==> src/rtl/wb_stage_pkg.sv <==
// Shared pipeline encodings used by the writeback stage and its helpers.
package wb_stage_pkg;

    // Default datapath width for the RV32I pipeline
    localparam int DEFAULT_XLEN = 32;

    // Final-result source select carried down the pipeline
    typedef enum logic [1:0] {
        RES_ALU = 2'b00,
        RES_MEM = 2'b01,
        RES_PC4 = 2'b10,
        RES_IMM = 2'b11
    } res_src_e;

    // RV32I load funct3 encodings
    localparam logic [2:0] F3_LB  = 3'b000;
    localparam logic [2:0] F3_LH  = 3'b001;
    localparam logic [2:0] F3_LW  = 3'b010;
    localparam logic [2:0] F3_LBU = 3'b100;
    localparam logic [2:0] F3_LHU = 3'b101;

endpackage

==> src/rtl/wb_stage_load_ext.sv <==
// Byte/halfword lane select and sign/zero extension of a raw memory word.
// Purely combinational so the misaligned-access unit can reuse it.
module load_ext
    import wb_stage_pkg::*;
#(
    parameter int XLEN = DEFAULT_XLEN
) (
    input  logic [XLEN-1:0] word,
    input  logic [1:0]      addr,
    input  logic [2:0]      funct3,
    output logic [XLEN-1:0] ext
);

    logic [7:0]  byte_sel;
    logic [15:0] half_sel;

    // Pick the addressed byte lane and halfword lane of the low 32 bits
    always_comb begin
        byte_sel = word[7:0];
        case (addr)
            2'b00:   byte_sel = word[7:0];
            2'b01:   byte_sel = word[15:8];
            2'b10:   byte_sel = word[23:16];
            default: byte_sel = word[31:24];
        endcase
        half_sel = addr[1] ? word[31:16] : word[15:0];
    end

    // Extend the selected lane; unknown sizes pass the raw word through
    always_comb begin
        ext = word;
        case (funct3)
            F3_LB:   ext = {{(XLEN-8){byte_sel[7]}}, byte_sel};
            F3_LH:   ext = {{(XLEN-16){half_sel[15]}}, half_sel};
            F3_LW:   ext = word;
            F3_LBU:  ext = {{(XLEN-8){1'b0}}, byte_sel};
            F3_LHU:  ext = {{(XLEN-16){1'b0}}, half_sel};
            default: ext = word;
        endcase
    end

endmodule

==> src/rtl/wb_stage.sv <==
// Writeback stage: MEM/WB boundary register with stall/flush, load
// extension, final result select, register-file write port and the
// retired-instruction counter.
module wb_stage
    import wb_stage_pkg::*;
#(
    parameter int XLEN  = DEFAULT_XLEN,
    parameter int CNT_W = 64
) (
    input  logic             clk,
    input  logic             reset,
    input  logic             StallW,
    input  logic             FlushW,
    input  logic             ValidM,
    input  logic             RegWriteM,
    input  logic [1:0]       ResultSrcM,
    input  logic [2:0]       Funct3M,
    input  logic [XLEN-1:0]  ALUResultM,
    input  logic [XLEN-1:0]  ReadDataM,
    input  logic [XLEN-1:0]  PCPlus4M,
    input  logic [XLEN-1:0]  ImmExtM,
    input  logic [4:0]       RdM,
    output logic             ValidW,
    output logic             RegWriteW,
    output logic [4:0]       RdW,
    output logic [XLEN-1:0]  ResultW,
    output logic [CNT_W-1:0] InstRetW
);

    logic             valid_q;
    logic             reg_write_q;
    res_src_e         result_src_q;
    logic [2:0]       funct3_q;
    logic [XLEN-1:0]  alu_q;
    logic [XLEN-1:0]  rdata_q;
    logic [XLEN-1:0]  pc4_q;
    logic [XLEN-1:0]  imm_q;
    logic [4:0]       rd_q;
    logic [CNT_W-1:0] instret_q;
    logic [XLEN-1:0]  load_data;
    logic             retire;

    // The W instruction leaves the stage unless it is held by a stall
    assign retire = valid_q && (!StallW || FlushW);

    // MEM/WB register: flush inserts a bubble, stall holds, else capture
    always_ff @(posedge clk or negedge reset) begin
        if (!reset) begin
            valid_q      <= 1'b0;
            reg_write_q  <= 1'b0;
            result_src_q <= RES_ALU;
            funct3_q     <= 3'b000;
            alu_q        <= '0;
            rdata_q      <= '0;
            pc4_q        <= '0;
            imm_q        <= '0;
            rd_q         <= 5'd0;
        end else if (FlushW) begin
            valid_q      <= 1'b0;
            reg_write_q  <= 1'b0;
            result_src_q <= RES_ALU;
            funct3_q     <= 3'b000;
            alu_q        <= '0;
            rdata_q      <= '0;
            pc4_q        <= '0;
            imm_q        <= '0;
            rd_q         <= 5'd0;
        end else if (!StallW) begin
            valid_q      <= ValidM;
            reg_write_q  <= RegWriteM;
            result_src_q <= res_src_e'(ResultSrcM);
            funct3_q     <= Funct3M;
            alu_q        <= ALUResultM;
            rdata_q      <= ReadDataM;
            pc4_q        <= PCPlus4M;
            imm_q        <= ImmExtM;
            rd_q         <= RdM;
        end
    end

    // Retired-instruction counter, wraps silently
    always_ff @(posedge clk or negedge reset) begin
        if (!reset) begin
            instret_q <= '0;
        end else if (retire) begin
            instret_q <= instret_q + CNT_W'(1);
        end
    end

    load_ext #(
        .XLEN(XLEN)
    ) u_load_ext (
        .word  (rdata_q),
        .addr  (alu_q[1:0]),
        .funct3(funct3_q),
        .ext   (load_data)
    );

    // Final result select from the registered source field
    always_comb begin
        ResultW = alu_q;
        case (result_src_q)
            RES_ALU: ResultW = alu_q;
            RES_MEM: ResultW = load_data;
            RES_PC4: ResultW = pc4_q;
            RES_IMM: ResultW = imm_q;
            default: ResultW = alu_q;
        endcase
    end

    // Register-file write is suppressed for bubbles and for x0
    assign RegWriteW = reg_write_q && valid_q && (rd_q != 5'd0);
    assign ValidW    = valid_q;
    assign RdW       = rd_q;
    assign InstRetW  = instret_q;

endmodule

==> config.mk <==
export PLATFORM = asap7
export DESIGN_NAME = wb_stage
export DESIGN_NICKNAME = d
export VERILOG_FILES = /design/src/rtl/wb_stage_pkg.sv /design/src/rtl/wb_stage_load_ext.sv /design/src/rtl/wb_stage.sv
export SDC_FILE = /design/constraint.sdc
export NUM_CORES = 1
export LEC_CHECK = 0
export BUFFER_PORTS_ARGS = -buffer_cell BUFx2_ASAP7_75t_R
export CELL_PAD_IN_SITES_DETAIL_PLACEMENT = 1
export CELL_PAD_IN_SITES_GLOBAL_PLACEMENT = 1
export CORE_ASPECT_RATIO = 0.9
export CORE_MARGIN = 1
export CORE_UTILIZATION = 45
export CORNER = BC
export DETAILED_ROUTE_END_ITERATION = 16
export PLACE_DENSITY_LB_ADDON = 0.12
export SETUP_SLACK_MARGIN = 50.0
export SLEW_MARGIN = 20
export SYNTH_ARGS = -nofsm -noshare
export SYNTH_HDL_FRONTEND = slang
export SYNTH_HIERARCHICAL = 1
export SYNTH_MINIMUM_KEEP_SIZE = 0
export SYNTH_SLANG_ARGS = --single-unit
==> constraint.sdc <==
# times in ps, capacitances in fF
create_clock -name clk -period 340 [get_ports clk]
set_input_delay 51 -clock clk [delete_from_list [all_inputs] [get_ports clk]]
set_output_delay 51 -clock clk [all_outputs]
set_load 1 [all_outputs]
# Word-level counts from Yosys, hierarchy flattened
# Cells that the tools add are included.
# classes
muxes,22
reduce_logical,9
n_eq_ne,9
add_sub_neg,1
# op_table
op,n
32-bit two-way mux,8
32-bit case mux with 4 select lines,2
64-bit by 1-bit adder with 64-bit output (second input constant),1
8-bit case mux with 3 select lines,1
16-bit two-way mux,1
5-bit two-way mux,2
2-bit == test (second input constant),3
3-bit == test (second input constant),2
3-bit two-way mux,2
5-bit nonzero test,1
2-bit by 1-bit == test with 1-bit output (second input constant),2
2-bit zero test,2
1-bit two-way mux,4
2-bit two-way mux,2
3-bit by 1-bit == test with 1-bit output (second input constant),1
1-bit logical AND,3
3-bit zero test,1
2-bit by 1-bit != test with 1-bit output (second input constant),1
1-bit zero test,1
1-bit logical OR,1
# totals
inputBits,144
out_inout_bits,103
regBits,204
word_cells,51

# Logic depth before layout (Yosys ltp)
# Gate-level depths: netlist of run 1.
# logic_depth
depth_word,4
ltp_mapped,9
mapped_depth_nobuf,7

# Hierarchy
# The synthesis of run 1 kept the hierarchy.
# by_module_without_submodules
mod,instances,cells_per_inst,seq_area_each_um2,area_per_inst_um2
wb_stage,1,1214,77.332,162.217
load_ext,1,127,0.000,12.685

# Least setup slack after synthesis of run 1
# OpenSTA, ideal clock, no wires.
# synth_timing
kind,reg-to-reg
start,"register instret_q[21], in the netlist InstRetW[21]"
end,"register instret_q[61], in the netlist InstRetW[61]"
period_less_slack_ps,260.6
path_buffers,0
path_stages_with_launch,7
slack_ps,79.4
required_time_ps,324.7
setup_ps,15.3
arrival_ps,245.4
cell_sequence,DFFASRHQNx1 -> OR4x2 -> OR5x1 -> OR4x1 -> OR4x2 -> OR5x1 -> AOI21x1
# synth_via
elab_chain_len,1
# synth_lines
element,line,source
from (decl),wb_stage.sv:39,logic [CNT_W-1:0] instret_q;
from (signal assigned),wb_stage.sv:86,instret_q <= instret_q + CNT_W'(1);
64-bit by 1-bit adder with 64-bit output,wb_stage.sv:86,
# No other way between the ends.
# A chain may end at the register's enable or synchronous reset.

# Final worst setup path of run 1
# layout_timing
start,register alu_q[1]
end,output ResultW[2]
# layout_via
elab_chain_len,4
word_cells_on_any_way,7
cone_classes,2 x eq/ne; 4 x mux; 1 x reduce/logical
# layout_lines
element,line,source
from (decl),wb_stage.sv:34,logic [XLEN-1:0] alu_q;
from (signal assigned),wb_stage.sv:73,alu_q <= ALUResultM;
"2-bit == test, or another cell as far along",wb_stage_load_ext.sv:20,case (addr)
8-bit case mux with 3 select lines,wb_stage_load_ext.sv:20,
32-bit case mux with 4 select lines (*),wb_stage_load_ext.sv:32,case (funct3)
net load_data[2],wb_stage.sv:40,logic [XLEN-1:0] load_data;
32-bit case mux with 4 select lines (*),wb_stage.sv:102,case (result_src_q)
to (decl),wb_stage.sv:26,"output logic [XLEN-1:0] ResultW,"
# The timed path passes the listed nets; every way through them passes the cells marked *.

==> results.md, run 1 <==
- Run status: finished, violations left
- Failing checks: negative setup slack
- Core Footprint: 381 um2
- Clock buffer depth: 3
- Net Sw Frac: 29.9%
- Layout Cells excl Fill: 2062
- CP endpoint kind: primary output
- Flop pwr share: 34.4%
- Hold_sp: ImmExtM[29]
- First-pass DRT Iterations: 4
- Cell depth of the worst hold path: 3
- Multi-input gate area: 83.7 um2
- Min-delay worst type: input pin to flip-flop
- Reg2reg path depth: 6
- Root buf cell: BUFx4
- Yosys reg bits: 204
- Routed vias: 14400
- Register area share after synthesis: 44.2%
- Die area: 472 um2
- GRT Util Overall: 12.6%
- IR drop worst, VDD: 3.25 mV
- Startpoint types: flip-flop
- Pre-CTS setup slack: 49.7 ps
- Yosys warns: 33
- Final GP Congestion: 0.596
- 1st-iter DRT viols: 407
- Die width: 22.8 um
- Fraction of the mapped netlist area in simple logic gates: 26.5%
- Global route overflow: 0
- Reg area: 77.3 um2
- Initial core utilization: 45.9%
- Critical Path AT: 295 ps
- Die Ht: 20.7 um
- Logic pwr share: 25.0%
- Largest fanout on the critical path: 7
- TNS Setup: -15.6 ps
- DR vias/cell: 6.97
- Max Cap Viol: 0
- Final min period: 346 ps
- Vias in the first global route: 13300
- Antenna Nets Post-Route: 0
- CTS tree: built
- Primary FF master, synth: DFFASRHQNx1
- Final slew viol count: 0
- Slew Limit Headroom: 26.9%
- IO Port Bufs: 246
- Fraction of layout cells with a size suffix above 1: 46.4%
- Yosys cell types: 35
- Int Pwr: 1560 uW
- Count of final setup violators: 3
- Worst slew pin tran: 234 ps
- Post-synthesis compound-gate area fraction: 17.8%
- # nets final: 2051
- Mean post-synth cell area: 0.130 um2
- Setup ws final: -6.03 ps
- Leakage power: 0.121 uW
- Global-route wire length before repair: 7.46 mm
- Xor and xnor fraction of the mapped netlist area: 3.13%
- CTS clk-pin slew, worst paths: 12 ps
- Worst r2r dst: InstRetW[61]$_DFFE_PN0P_
- # IOs: 247
- R2R Setup Slk: 62 ps
- Worst Skew: 3.60 ps
- Clock Sinks: 204
- Critical path class: flip-flop to primary output
- Worst skew pair latency: 76 ps
- FMAX: 2890 MHz
- Post-DP HPWL: 3.54 mm
- Area delta synth->final: 26.5%
- H-tree Lvls: 1
- WL/cell: 2.44 um
- Num rows: 68
- Pwr/cell area: 10000 nW/um2
- Largest family of logic cells by synthesized area: simple AND/OR/NAND/NOR gates
- Synth Cell Area: 175 um2
- Hold endpoint: imm_q[29]$_DFFE_PN0P_
- Remaining DRCs: 0
- Switching pwr: 664 uW
- Placed cells: 1864
- Final Hold Fails: 0
- Largest net degree at the start of global routing: 134
- Adder-cell share of the synthesized area: 0%
- Clock share of power: 40.6%
- Final WL: 5.02 mm
- RSZ-0062 raised after global routing: true
- Post-synthesis async set-or-reset flop share: 100%
- Core Util, Final: 58.1%
- Fillers: 2974
- Reg2reg start: InstRetW[22]$_DFFE_PN0P_
- Num CTS Buffers: 26
- Critical Path RT: 289 ps
- Diodes inserted: 0
- Gate Count Post-Synth: 1341
- Tcrit/Tclk final: 102%
-- metrics by stage --
step           power [uW]  hold WS, ps  area [um2]
2_1_floorplan        1130         34.1         184
3_3_place_gp         1280         42.3         202
3_5_place_dp         1280         42.4         202
4_1_cts              2210       0.0503         217
5_1_grt              2290       -0.253         221
6_report             2220         4.88         221
-- metal layers --
layer	up-vias	wire, um	track usage [%]	share of wire (%)
M5	2	200	2.97	4.0
M3	948	2440	25.4	49
M7	-	0	0	0
M2	7951	1780	28.3	35
M4	201	591	4.88	12
M1	5266	-	-	-
M6	0	7	0	0.14
-- cells in the final DEF (no fill, tap or decap), drive strengths merged --
cell type / netlist / routed
BUF: 83 / 460
AND2: 314 / 314
AO21: 218 / 218
DFFASRHQN: 204 / 204
TIEHI: 1 / 204
INV: 187 / 188
OR3: 54 / 54
NOR2: 53 / 53
OA211: 40 / 43
NAND2: 36 / 36
XNOR2: 34 / 34
OR4: 33 / 33
AO221: 13 / 13
OR5: 12 / 12
AOI21: 12 / 12
OA21: 12 / 12
OR2: 8 / 8
OAI21: 7 / 7
OA22: 5 / 5
AO22: 5 / 5
AND3: 3 / 4
AO211: 2 / 2
NOR3: 2 / 2
AND5: 1 / 1
AOI22: 1 / 1
AO32: 1 / 1
-- cell families (layout without fill, tap and decap cells) --
group	count (synthesis)	after routing
compound gates	316	319
simple gates	516	517
buf+inv	270	648
other cells	1	204
xor+xnor	34	34
flops	204	204
-- how the worst max path moves through the flow --
stage,from,endpoint,slack (ps),depth (start not counted)
6_report,alu_q[1]$_DFFE_PN0P_,ResultW[2],-6,9
5_1_grt,alu_q[1]$_DFFE_PN0P_,ResultW[2],-16,9
4_1_cts,alu_q[1]$_DFFE_PN0P_,ResultW[2],-6,9
3_5_place_dp,alu_q[1]$_DFFE_PN0P_,ResultW[15],50,8
3_3_place_gp,alu_q[1]$_DFFE_PN0P_,ResultW[15],54,8
2_1_floorplan,InstRetW[21]$_DFFE_PN0P_,InstRetW[61]$_DFFE_PN0P_,79,6
-- layout make-up --
type	instances	area share, %
multi-input combinational	870	37.8
sequential	204	35.0
timing repair buffer	414	14.2
tie	204	4.03
inverter	187	3.77
clock buffer	46	3.35
tap	136	1.79
clock inverter	1	0.0461
-- registers in the layout, indices dropped and copies added (netlist names) --
name,cells
result_src_q,2
reg_write_q,1
alu_q,32
imm_q,32
funct3_q,3
InstRetW,64
pc4_q,32
RdW,5
ValidW,1
rdata_q,32
-- cell usage after synthesis (2+ instances only) --
master	count	area, um2
OAI21x1	7	0.816
AND3x1	3	0.262
AOI21x1	12	1.40
OA211x2	40	4.67
NAND2x1	36	3.15
OR4x2	2	0.233
OR5x1	12	1.40
OR2x2	8	0.700
OR3x1	52	4.55
NOR3x1	2	0.321
OA22x2	5	0.729
BUFx3	2	0.175
BUFx2	78	5.69
NOR2x1	53	4.64
AO22x1	5	0.656
XNOR2x2	32	5.13
BUFx6f	3	0.437
INVx1	186	8.14
XNOR2x1	2	0.350
AND2x4	2	0.292
AO21x1	217	19.0
AO221x1	13	1.90
DFFASRHQNx1	204	77.3
OA21x2	12	1.22
AO211x2	2	0.467
AND2x2	312	27.3
OR4x1	31	3.16
-- timing repair --
| action | CTS | global route |
|---|---|---|
| setup endpoints to repair | 32 | 32 |
| gates cloned | 2 | 3 |
| pin swaps | 5 | 5 |
| endpoints found under the hold margin | 131 | 43 |
| gates resized for setup | 19 | 3 |
| setup buffers | 8 | 2 |
| hold buffers | 93 | 43 |
-- power by group through the flow --
stage                     sequential [uW]  clock [uW]  combinational [uW]
after floorplan                       768           0                 361
after global placement                774           0                 503
after detailed placement              775           0                 507
after CTS                             763         907                 540
after global routing                  766         938                 583
final                                 763         901                 556
-- critical path: stages, from the launching register on --
cell         delay, ps
DFFASRHQNx1         42
INVx2               15
BUFx6f              19
OR3x1               19
OA211x2             25
OA211x2             26
AO221x1             25
AO21x1              16
AO21x1              17
BUFx3               14
No activity file was read; power rests on OpenSTA's default activity.
==> run 2: changes to the inputs <==
--- a/config.mk
+++ b/config.mk
@@ -12,4 +12,5 @@
 export CORE_MARGIN = 1
-export CORE_UTILIZATION = 45
+export CORE_UTILIZATION = 46
 export CORNER = BC
+export CTS_BUF_LIST = BUFx4_ASAP7_75t_R BUFx8_ASAP7_75t_R
 export DETAILED_ROUTE_END_ITERATION = 16
--- a/constraint.sdc
+++ b/constraint.sdc
@@ -4,2 +4,2 @@
 set_output_delay 51 -clock clk [all_outputs]
-set_load 1 [all_outputs]
+set_load 10 [all_outputs]
==> results.md, run 2 (synthesized netlist as in run 1, its figures left out) <==
- Critical path depth: 9 (unchanged)
- Fraction of layout cells with a size suffix above 1: 46.0% (was 46.4%)
- CP Capture Point: ResultW[3] (was ResultW[2])
- Startpoint types: flip-flop (unchanged)
- Worst slew pin tran: 262 ps (was 234 ps)
- Num CTS Buffers: 25 (was 26)
- Reg2reg start: InstRetW[22]$_DFFE_PN0P_ (unchanged)
- Pwr/cell area: 10300 nW/um2 (was 10000 nW/um2)
- Global-route wire length before repair: 7.36 mm (was 7.46 mm)
- Area delta synth->final: 26.7% (was 26.5%)
- Final GP Congestion: 0.597 (was 0.596)
- Slew Limit Headroom: 18.1% (was 26.9%)
- CP endpoint kind: primary output (unchanged)
- Layout Cells excl Fill: 2045 (was 2062)
- H-tree Lvls: 1 (unchanged)
- Core Util, Final: 58.8% (was 58.1%)
- Worst r2r dst: InstRetW[61]$_DFFE_PN0P_ (unchanged)
- Initial core utilization: 46.4% (was 45.9%)
- Leakage power: 0.123 uW (was 0.121 uW)
- Final Power: 2290 uW (was 2220 uW)
- Core Footprint: 377 um2 (was 381 um2)
- 1st-iter DRT viols: 411 (was 407)
- Min-delay worst type: input pin to flip-flop (unchanged)
- Worst skew pair latency: 74 ps (was 76 ps)
- Run status: finished, violations left (unchanged)
- Post-DP HPWL: 3.55 mm (was 3.54 mm)
- Routed vias: 14200 (was 14400)
- Commonest non-fill, non-tap cell in the layout: BUFx2 (unchanged)
- Remaining DRCs: 0 (unchanged)
- Critical path class: flip-flop to primary output (unchanged)
- Crit-path leading delay family: compound AO/OA/AOI/OAI gates (unchanged)
- CP Buf/Inv Count: 3 (unchanged)
- Die width: 22.6 um (was 22.8 um)
- WL M2: 1.74 mm (was 1.78 mm)
- Crit path launch: alu_q[1]$_DFFE_PN0P_ (unchanged)
- Clock buffer depth: 3 (unchanged)
- Final WL: 5.01 mm (was 5.02 mm)
- Cells along the critical path: INVx2 > BUFx6f > OR3x1 > OA211x2 > OA211x2 > AO221x1 > AO21x1 > AO21x1 > BUFx6f (was INVx2 > BUFx6f > OR3x1 > OA211x2 > OA211x2 > AO221x1 > AO21x1 > AO21x1 > BUFx3)
- Worst hold slack: 3.94 ps (was 4.88 ps)
- Worst Skew: 3.52 ps (was 3.60 ps)
- # nets final: 2036 (was 2051)
- Count of final setup violators: 17 (was 3)
- RSZ-0062 raised after global routing: true (unchanged)
- Most frequent cells in the layout: 337 x BUFx2, 312 x AND2x2, 216 x AO21x1 (was 387 x BUFx2, 311 x AND2x2, 215 x AO21x1)
- Max reg flops: 64 (unchanged)
- Critical Path AT: 300 ps (was 295 ps)
- Die Ht: 20.5 um (was 20.7 um)
- CTS tree: built (unchanged)
- Critical Path RT: 289 ps (about the same)
- R2R Setup Slk: 59 ps (was 62 ps)
- Vias in the first global route: 13300 (about the same)
- Crit-path max cell delay: 42 ps (about the same)
- FMAX: 2850 MHz (was 2890 MHz)
- Final slew viol count: 0 (unchanged)
- Largest fanout on the critical path: 6 (was 7)
- IR drop worst, VDD: 3.76 mV (was 3.25 mV)
- Critical path's slowest cell: DFFASRHQNx1 (unchanged)
- # IOs: 247 (unchanged)
- Die area: 462 um2 (was 472 um2)
- Reg2reg path depth: 6 (unchanged)
- Failing checks: negative setup slack (unchanged)
- IO Port Bufs: 246 (unchanged)
- Root buf cell: BUFx4 (unchanged)
- Num rows: 68 (unchanged)
- DR vias/cell: 6.94 (was 6.97)
- Final Hold Fails: 0 (unchanged)
- WL/cell: 2.45 um (was 2.44 um)
- Final min period: 351 ps (was 346 ps)
- Antenna Nets Post-Route: 0 (unchanged)
- Setup ws final: -11.0 ps (was -6.03 ps)
- GRT Util Overall: 12.7% (was 12.6%)
- Max Cap Viol: 0 (unchanged)
- Tcrit/Tclk final: 103% (was 102%)
- Routed M3 length: 2.46 mm (was 2.44 mm)
- First-pass DRT Iterations: 5 (was 4)
- CTS clk-pin slew, worst paths: 12 ps (about the same)
- Placed cells: 1863 (was 1864)
- Clock Sinks: 204 (unchanged)
- Largest net degree at the start of global routing: 134 (unchanged)
- Diodes inserted: 0 (unchanged)
- M4 Wirelength: 550 um (was 591 um)
- Global route overflow: 0 (unchanged)
## run 2: area by class of cell
cell class / count / area (um2)
flip-flops and latches: 204 / 77.3
multi-input cells: 869 / 83.6
repair buffers: 401 / 33.0
well taps: 136 / 3.97
clock inverters: 3 / 0.190
tie cells: 204 / 8.92
inverters: 187 / 8.41
fillers: 2904 / 155
clock buffers: 41 / 6.23
## run 2: what timing repair did
| item | 4_1_cts | 5_1_grt |
|---|---|---|
| pin swaps | 6 | 13 |
| setup buffers | 5 | 7 |
| cloned | 2 | 2 |
| endpoints found under the hold margin | 112 | 45 |
| hold buffers | 80 | 42 |
| resized for setup | 106 | 10 |
| endpoints found under the setup margin | 32 | 32 |
## run 2: through the flow
stage          cell area (um2)  TNS, ps  worst slack (ps)
6_report                   222    -57.1             -11.0
5_1_grt                    222     -319             -20.2
4_1_cts                    217    -84.0             -11.2
3_5_place_dp               202        0              40.6
3_3_place_gp               202        0              45.2
2_1_floorplan              184        0              68.8
## run 2: worst min path at each step
stage | end | start | cells after the start | slack, ps
after floorplan | InstRetW[0]$_DFFE_PN0P_ | reset | 0 | 34
after global placement | InstRetW[61]$_DFFE_PN0P_ | InstRetW[61]$_DFFE_PN0P_ | 1 | 42
after detailed placement | InstRetW[61]$_DFFE_PN0P_ | InstRetW[61]$_DFFE_PN0P_ | 1 | 42
after CTS | imm_q[11]$_DFFE_PN0P_ | ImmExtM[11] | 3 | 0.04
after global routing | alu_q[21]$_DFFE_PN0P_ | ALUResultM[21] | 3 | -0.5
final | alu_q[21]$_DFFE_PN0P_ | ALUResultM[21] | 3 | 4
## run 2: per-layer routing
metal	up-vias	GRT usage (%)	part of all wire, %
M2	7823	28.0	35
M6	0	0	0
M5	0	3.54	5.1
M1	5232	-	-
M7	-	0	0
M4	225	4.15	11
M3	903	26.3	49
## run 2: where the power goes
group	switching [uW]	internal [uW]	total, uW
Combinational	414	314	728
Clock	330	464	793
Sequential	61.3	704	765
Total	805	1480	2290
## run 2: worst register-to-register path, stage by stage (launching register included)
cell and delay, ps:
DFFASRHQNx1 51, OR4x2 39, OR5x1 47, OR4x1 38, OR4x2 43, OR5x1 38
AOI21x1 10
==> run 3: changes to the inputs <==
clock period = 370 ps   (was 340 ps; I/O delays follow)
==> results.md, run 3 (synthesized netlist as in run 1, its figures left out) <==
- Global-route wire length before repair: 7.17 mm (was 7.36 mm)
- CP endpoint kind: primary output (unchanged)
- Run status: completed (was finished, violations left)
- Worst slew pin tran: 187 ps (was 262 ps)
- Worst Skew: 4.39 ps (was 3.52 ps)
- Reg2reg start: InstRetW[21]$_DFFE_PN0P_ (was InstRetW[22]$_DFFE_PN0P_)
- Hold endpoint: pc4_q[13]$_DFFE_PN0P_ (was alu_q[21]$_DFFE_PN0P_)
- Critical Path AT: 300 ps (about the same)
- Vias in the first global route: 12700 (was 13300)
- Num CTS Buffers: 25 (unchanged)
- Routed M3 length: 2.43 mm (was 2.46 mm)
- Final min period: 355 ps
- Die area: 462 um2 (unchanged)
- Min-delay worst type: input pin to flip-flop (unchanged)
- Area delta synth->final: 23.5% (was 26.7%)
- Global route overflow: 0 (unchanged)
- Routed vias: 13700 (was 14200)
- Crit-path max cell delay: 43 ps (was 42 ps)
- WL/cell: 2.46 um (was 2.45 um)
- Initial core utilization: 46.4% (unchanged)
- Critical path's slowest cell: DFFASRHQNx1 (unchanged)
- FMAX: 2820 MHz
- H-tree Lvls: 1 (unchanged)
- GRT Util Overall: 12.4% (was 12.7%)
- Num rows: 68 (unchanged)
- R2R Setup Slk: 88 ps (was 59 ps)
- Reg2reg path depth: 6 (unchanged)
- Most frequent cells in the layout: 309 x AND2x2, 269 x BUFx2, 216 x AO21x1 (was 337 x BUFx2, 312 x AND2x2, 216 x AO21x1)
- CTS tree: built (unchanged)
- # nets final: 1964 (was 2036)
- First-pass DRT Iterations: 4 (was 5)
- CTS clk-pin slew, worst paths: 12 ps (about the same)
- Worst skew pair latency: 76 ps (was 74 ps)
- Clock Sinks: 204 (unchanged)
- Pwr/cell area: 9750 nW/um2 (was 10300 nW/um2)
- Critical path class: flip-flop to primary output (unchanged)
- Critical Path RT: 315 ps (was 289 ps)
- Tcrit/Tclk final: 96.0%
- Fraction of layout cells with a size suffix above 1: 43.9% (was 46.0%)
- WL M2: 1.75 mm (was 1.74 mm)
- Largest net degree at the start of global routing: 134 (unchanged)
- Hold_sp: PCPlus4M[13] (was ALUResultM[21])
- Final WL: 4.86 mm (was 5.01 mm)
- Core Util, Final: 57.3% (was 58.8%)
- Final GP Congestion: 0.603 (was 0.597)
- Count of final setup violators: 0 (was 17)
- Remaining DRCs: 0 (unchanged)
- IR drop worst, VDD: 2.69 mV (was 3.76 mV)
- Clock buffer depth: 3 (unchanged)
- RSZ-0062 raised after global routing: true (unchanged)
- Diodes inserted: 0 (unchanged)
- Die width: 22.6 um (unchanged)
- Max Cap Viol: 0 (unchanged)
- Die Ht: 20.5 um (unchanged)
- # IOs: 247 (unchanged)
- Root buf cell: BUFx4 (unchanged)
- Final Hold Fails: 0 (unchanged)
- Worst r2r dst: InstRetW[61]$_DFFE_PN0P_ (unchanged)
- Max reg flops: 64 (unchanged)
- M4 Wirelength: 491 um (was 550 um)
- CP Buf/Inv Count: 3 (unchanged)
- Final slew viol count: 0 (unchanged)
- Cell depth of the worst hold path: 3 (unchanged)
- DR vias/cell: 6.94 (about the same)
- Post-DP HPWL: 3.55 mm (about the same)
- Slew Limit Headroom: 41.6% (was 18.1%)
- Pre-CTS setup slack: 60.8 ps (was 40.6 ps)
- Cells along the critical path: INVx2 > BUFx6f > OR3x1 > OA211x2 > OA211x2 > AO221x1 > AO21x1 > AO21x1 > BUFx6f (unchanged)
- IO Port Bufs: 246 (unchanged)
- Core Footprint: 377 um2 (unchanged)
- TNS Setup: 0 ps (was -57.1 ps)
- 1st-iter DRT viols: 352 (was 411)
- Commonest non-fill, non-tap cell in the layout: AND2x2 (was BUFx2)
- Crit-path leading delay family: compound AO/OA/AOI/OAI gates (unchanged)
- Antenna Nets Post-Route: 0 (unchanged)
- Largest fanout on the critical path: 6 (unchanged)
- Startpoint types: flip-flop (unchanged)
- Leakage power: 0.118 uW (was 0.123 uW)
- Setup ws final: 14.9 ps (was -11.0 ps)
## run 3: cell count changes in the layout (fill, tap and decap cells not counted), moves of 2 or more
cell	previous run	this run
AND2x2	312	309
AND2x4	2	5
BUFx2	337	269
BUFx3	20	23
BUFx4	14	9
BUFx6f	40	35
BUFx8	28	32
INVx2	6	8
## run 3: stage by stage
stage	hold slack, ps	instance area (um2)	total power, uW	cells
3_5_place_dp	42.7	202	1320	1863
4_1_cts	0.137	212	2100	1920
5_1_grt	0.0488	216	2170	1974
2_1_floorplan	38.6	184	1180	1544
3_3_place_gp	42.2	202	1310	1863
6_report	5.19	216	2110	1974
## run 3: how the worst max path moves through the flow
stage          slack (ps)                 start          end  cells after the start
4_1_cts                16  alu_q[1]$_DFFE_PN0P_   ResultW[3]                      9
2_1_floorplan          94  alu_q[0]$_DFFE_PN0P_  ResultW[15]                      8
3_5_place_dp           61  alu_q[1]$_DFFE_PN0P_  ResultW[31]                      9
6_report               15  alu_q[1]$_DFFE_PN0P_   ResultW[3]                      9
5_1_grt                 5  alu_q[1]$_DFFE_PN0P_   ResultW[8]                      9
3_3_place_gp           63  alu_q[1]$_DFFE_PN0P_  ResultW[31]                      9
## run 3: power by group
part | total (uW) | leakage [uW] | internal [uW] | switching (uW)
Sequential | 701 | 0.0223 | 647 | 54.7
Combinational | 645 | 0.0905 | 271 | 374
Clock | 760 | 0.00572 | 446 | 314
## run 3: timing repair
item                                    4_1_cts  5_1_grt
cloned                                        4        0
hold buffers                                  2       53
gates resized for setup                     102        1
endpoints found under the setup margin       32       32
setup buffers                                 6        1
pin swaps                                    14        6
endpoints found under the hold margin        16       53
## run 3: cell type report
type	instances	area [um2]
clock inverter	5	0.365
clock buffer	40	6.42
tap	136	3.97
timing repair buffer	329	26.9
inverter	187	8.37
tie	204	8.92
fill	2838	161
multi-input combinational	869	83.7
sequential	204	77.3
## run 3: worst register-to-register path, stage by stage (launching register included)
cell and delay (ps):
DFFASRHQNx1 52, OR4x2 38, OR5x1 46, OR4x1 39
OR4x2 43, OR5x1 38, AOI21x1 10
## run 3: routing by layer
| metal | part of all wire (%) | GRT usage, % | vias up |
|---|---|---|---|
| M1 | - | - | 5089 |
| M2 | 36 | 27.9 | 7561 |
| M3 | 50 | 25.9 | 859 |
| M4 | 10 | 3.90 | 194 |
| M5 | 3.9 | 2.89 | 0 |
| M6 | 0 | 0 | 0 |
| M7 | 0 | 0 | - |
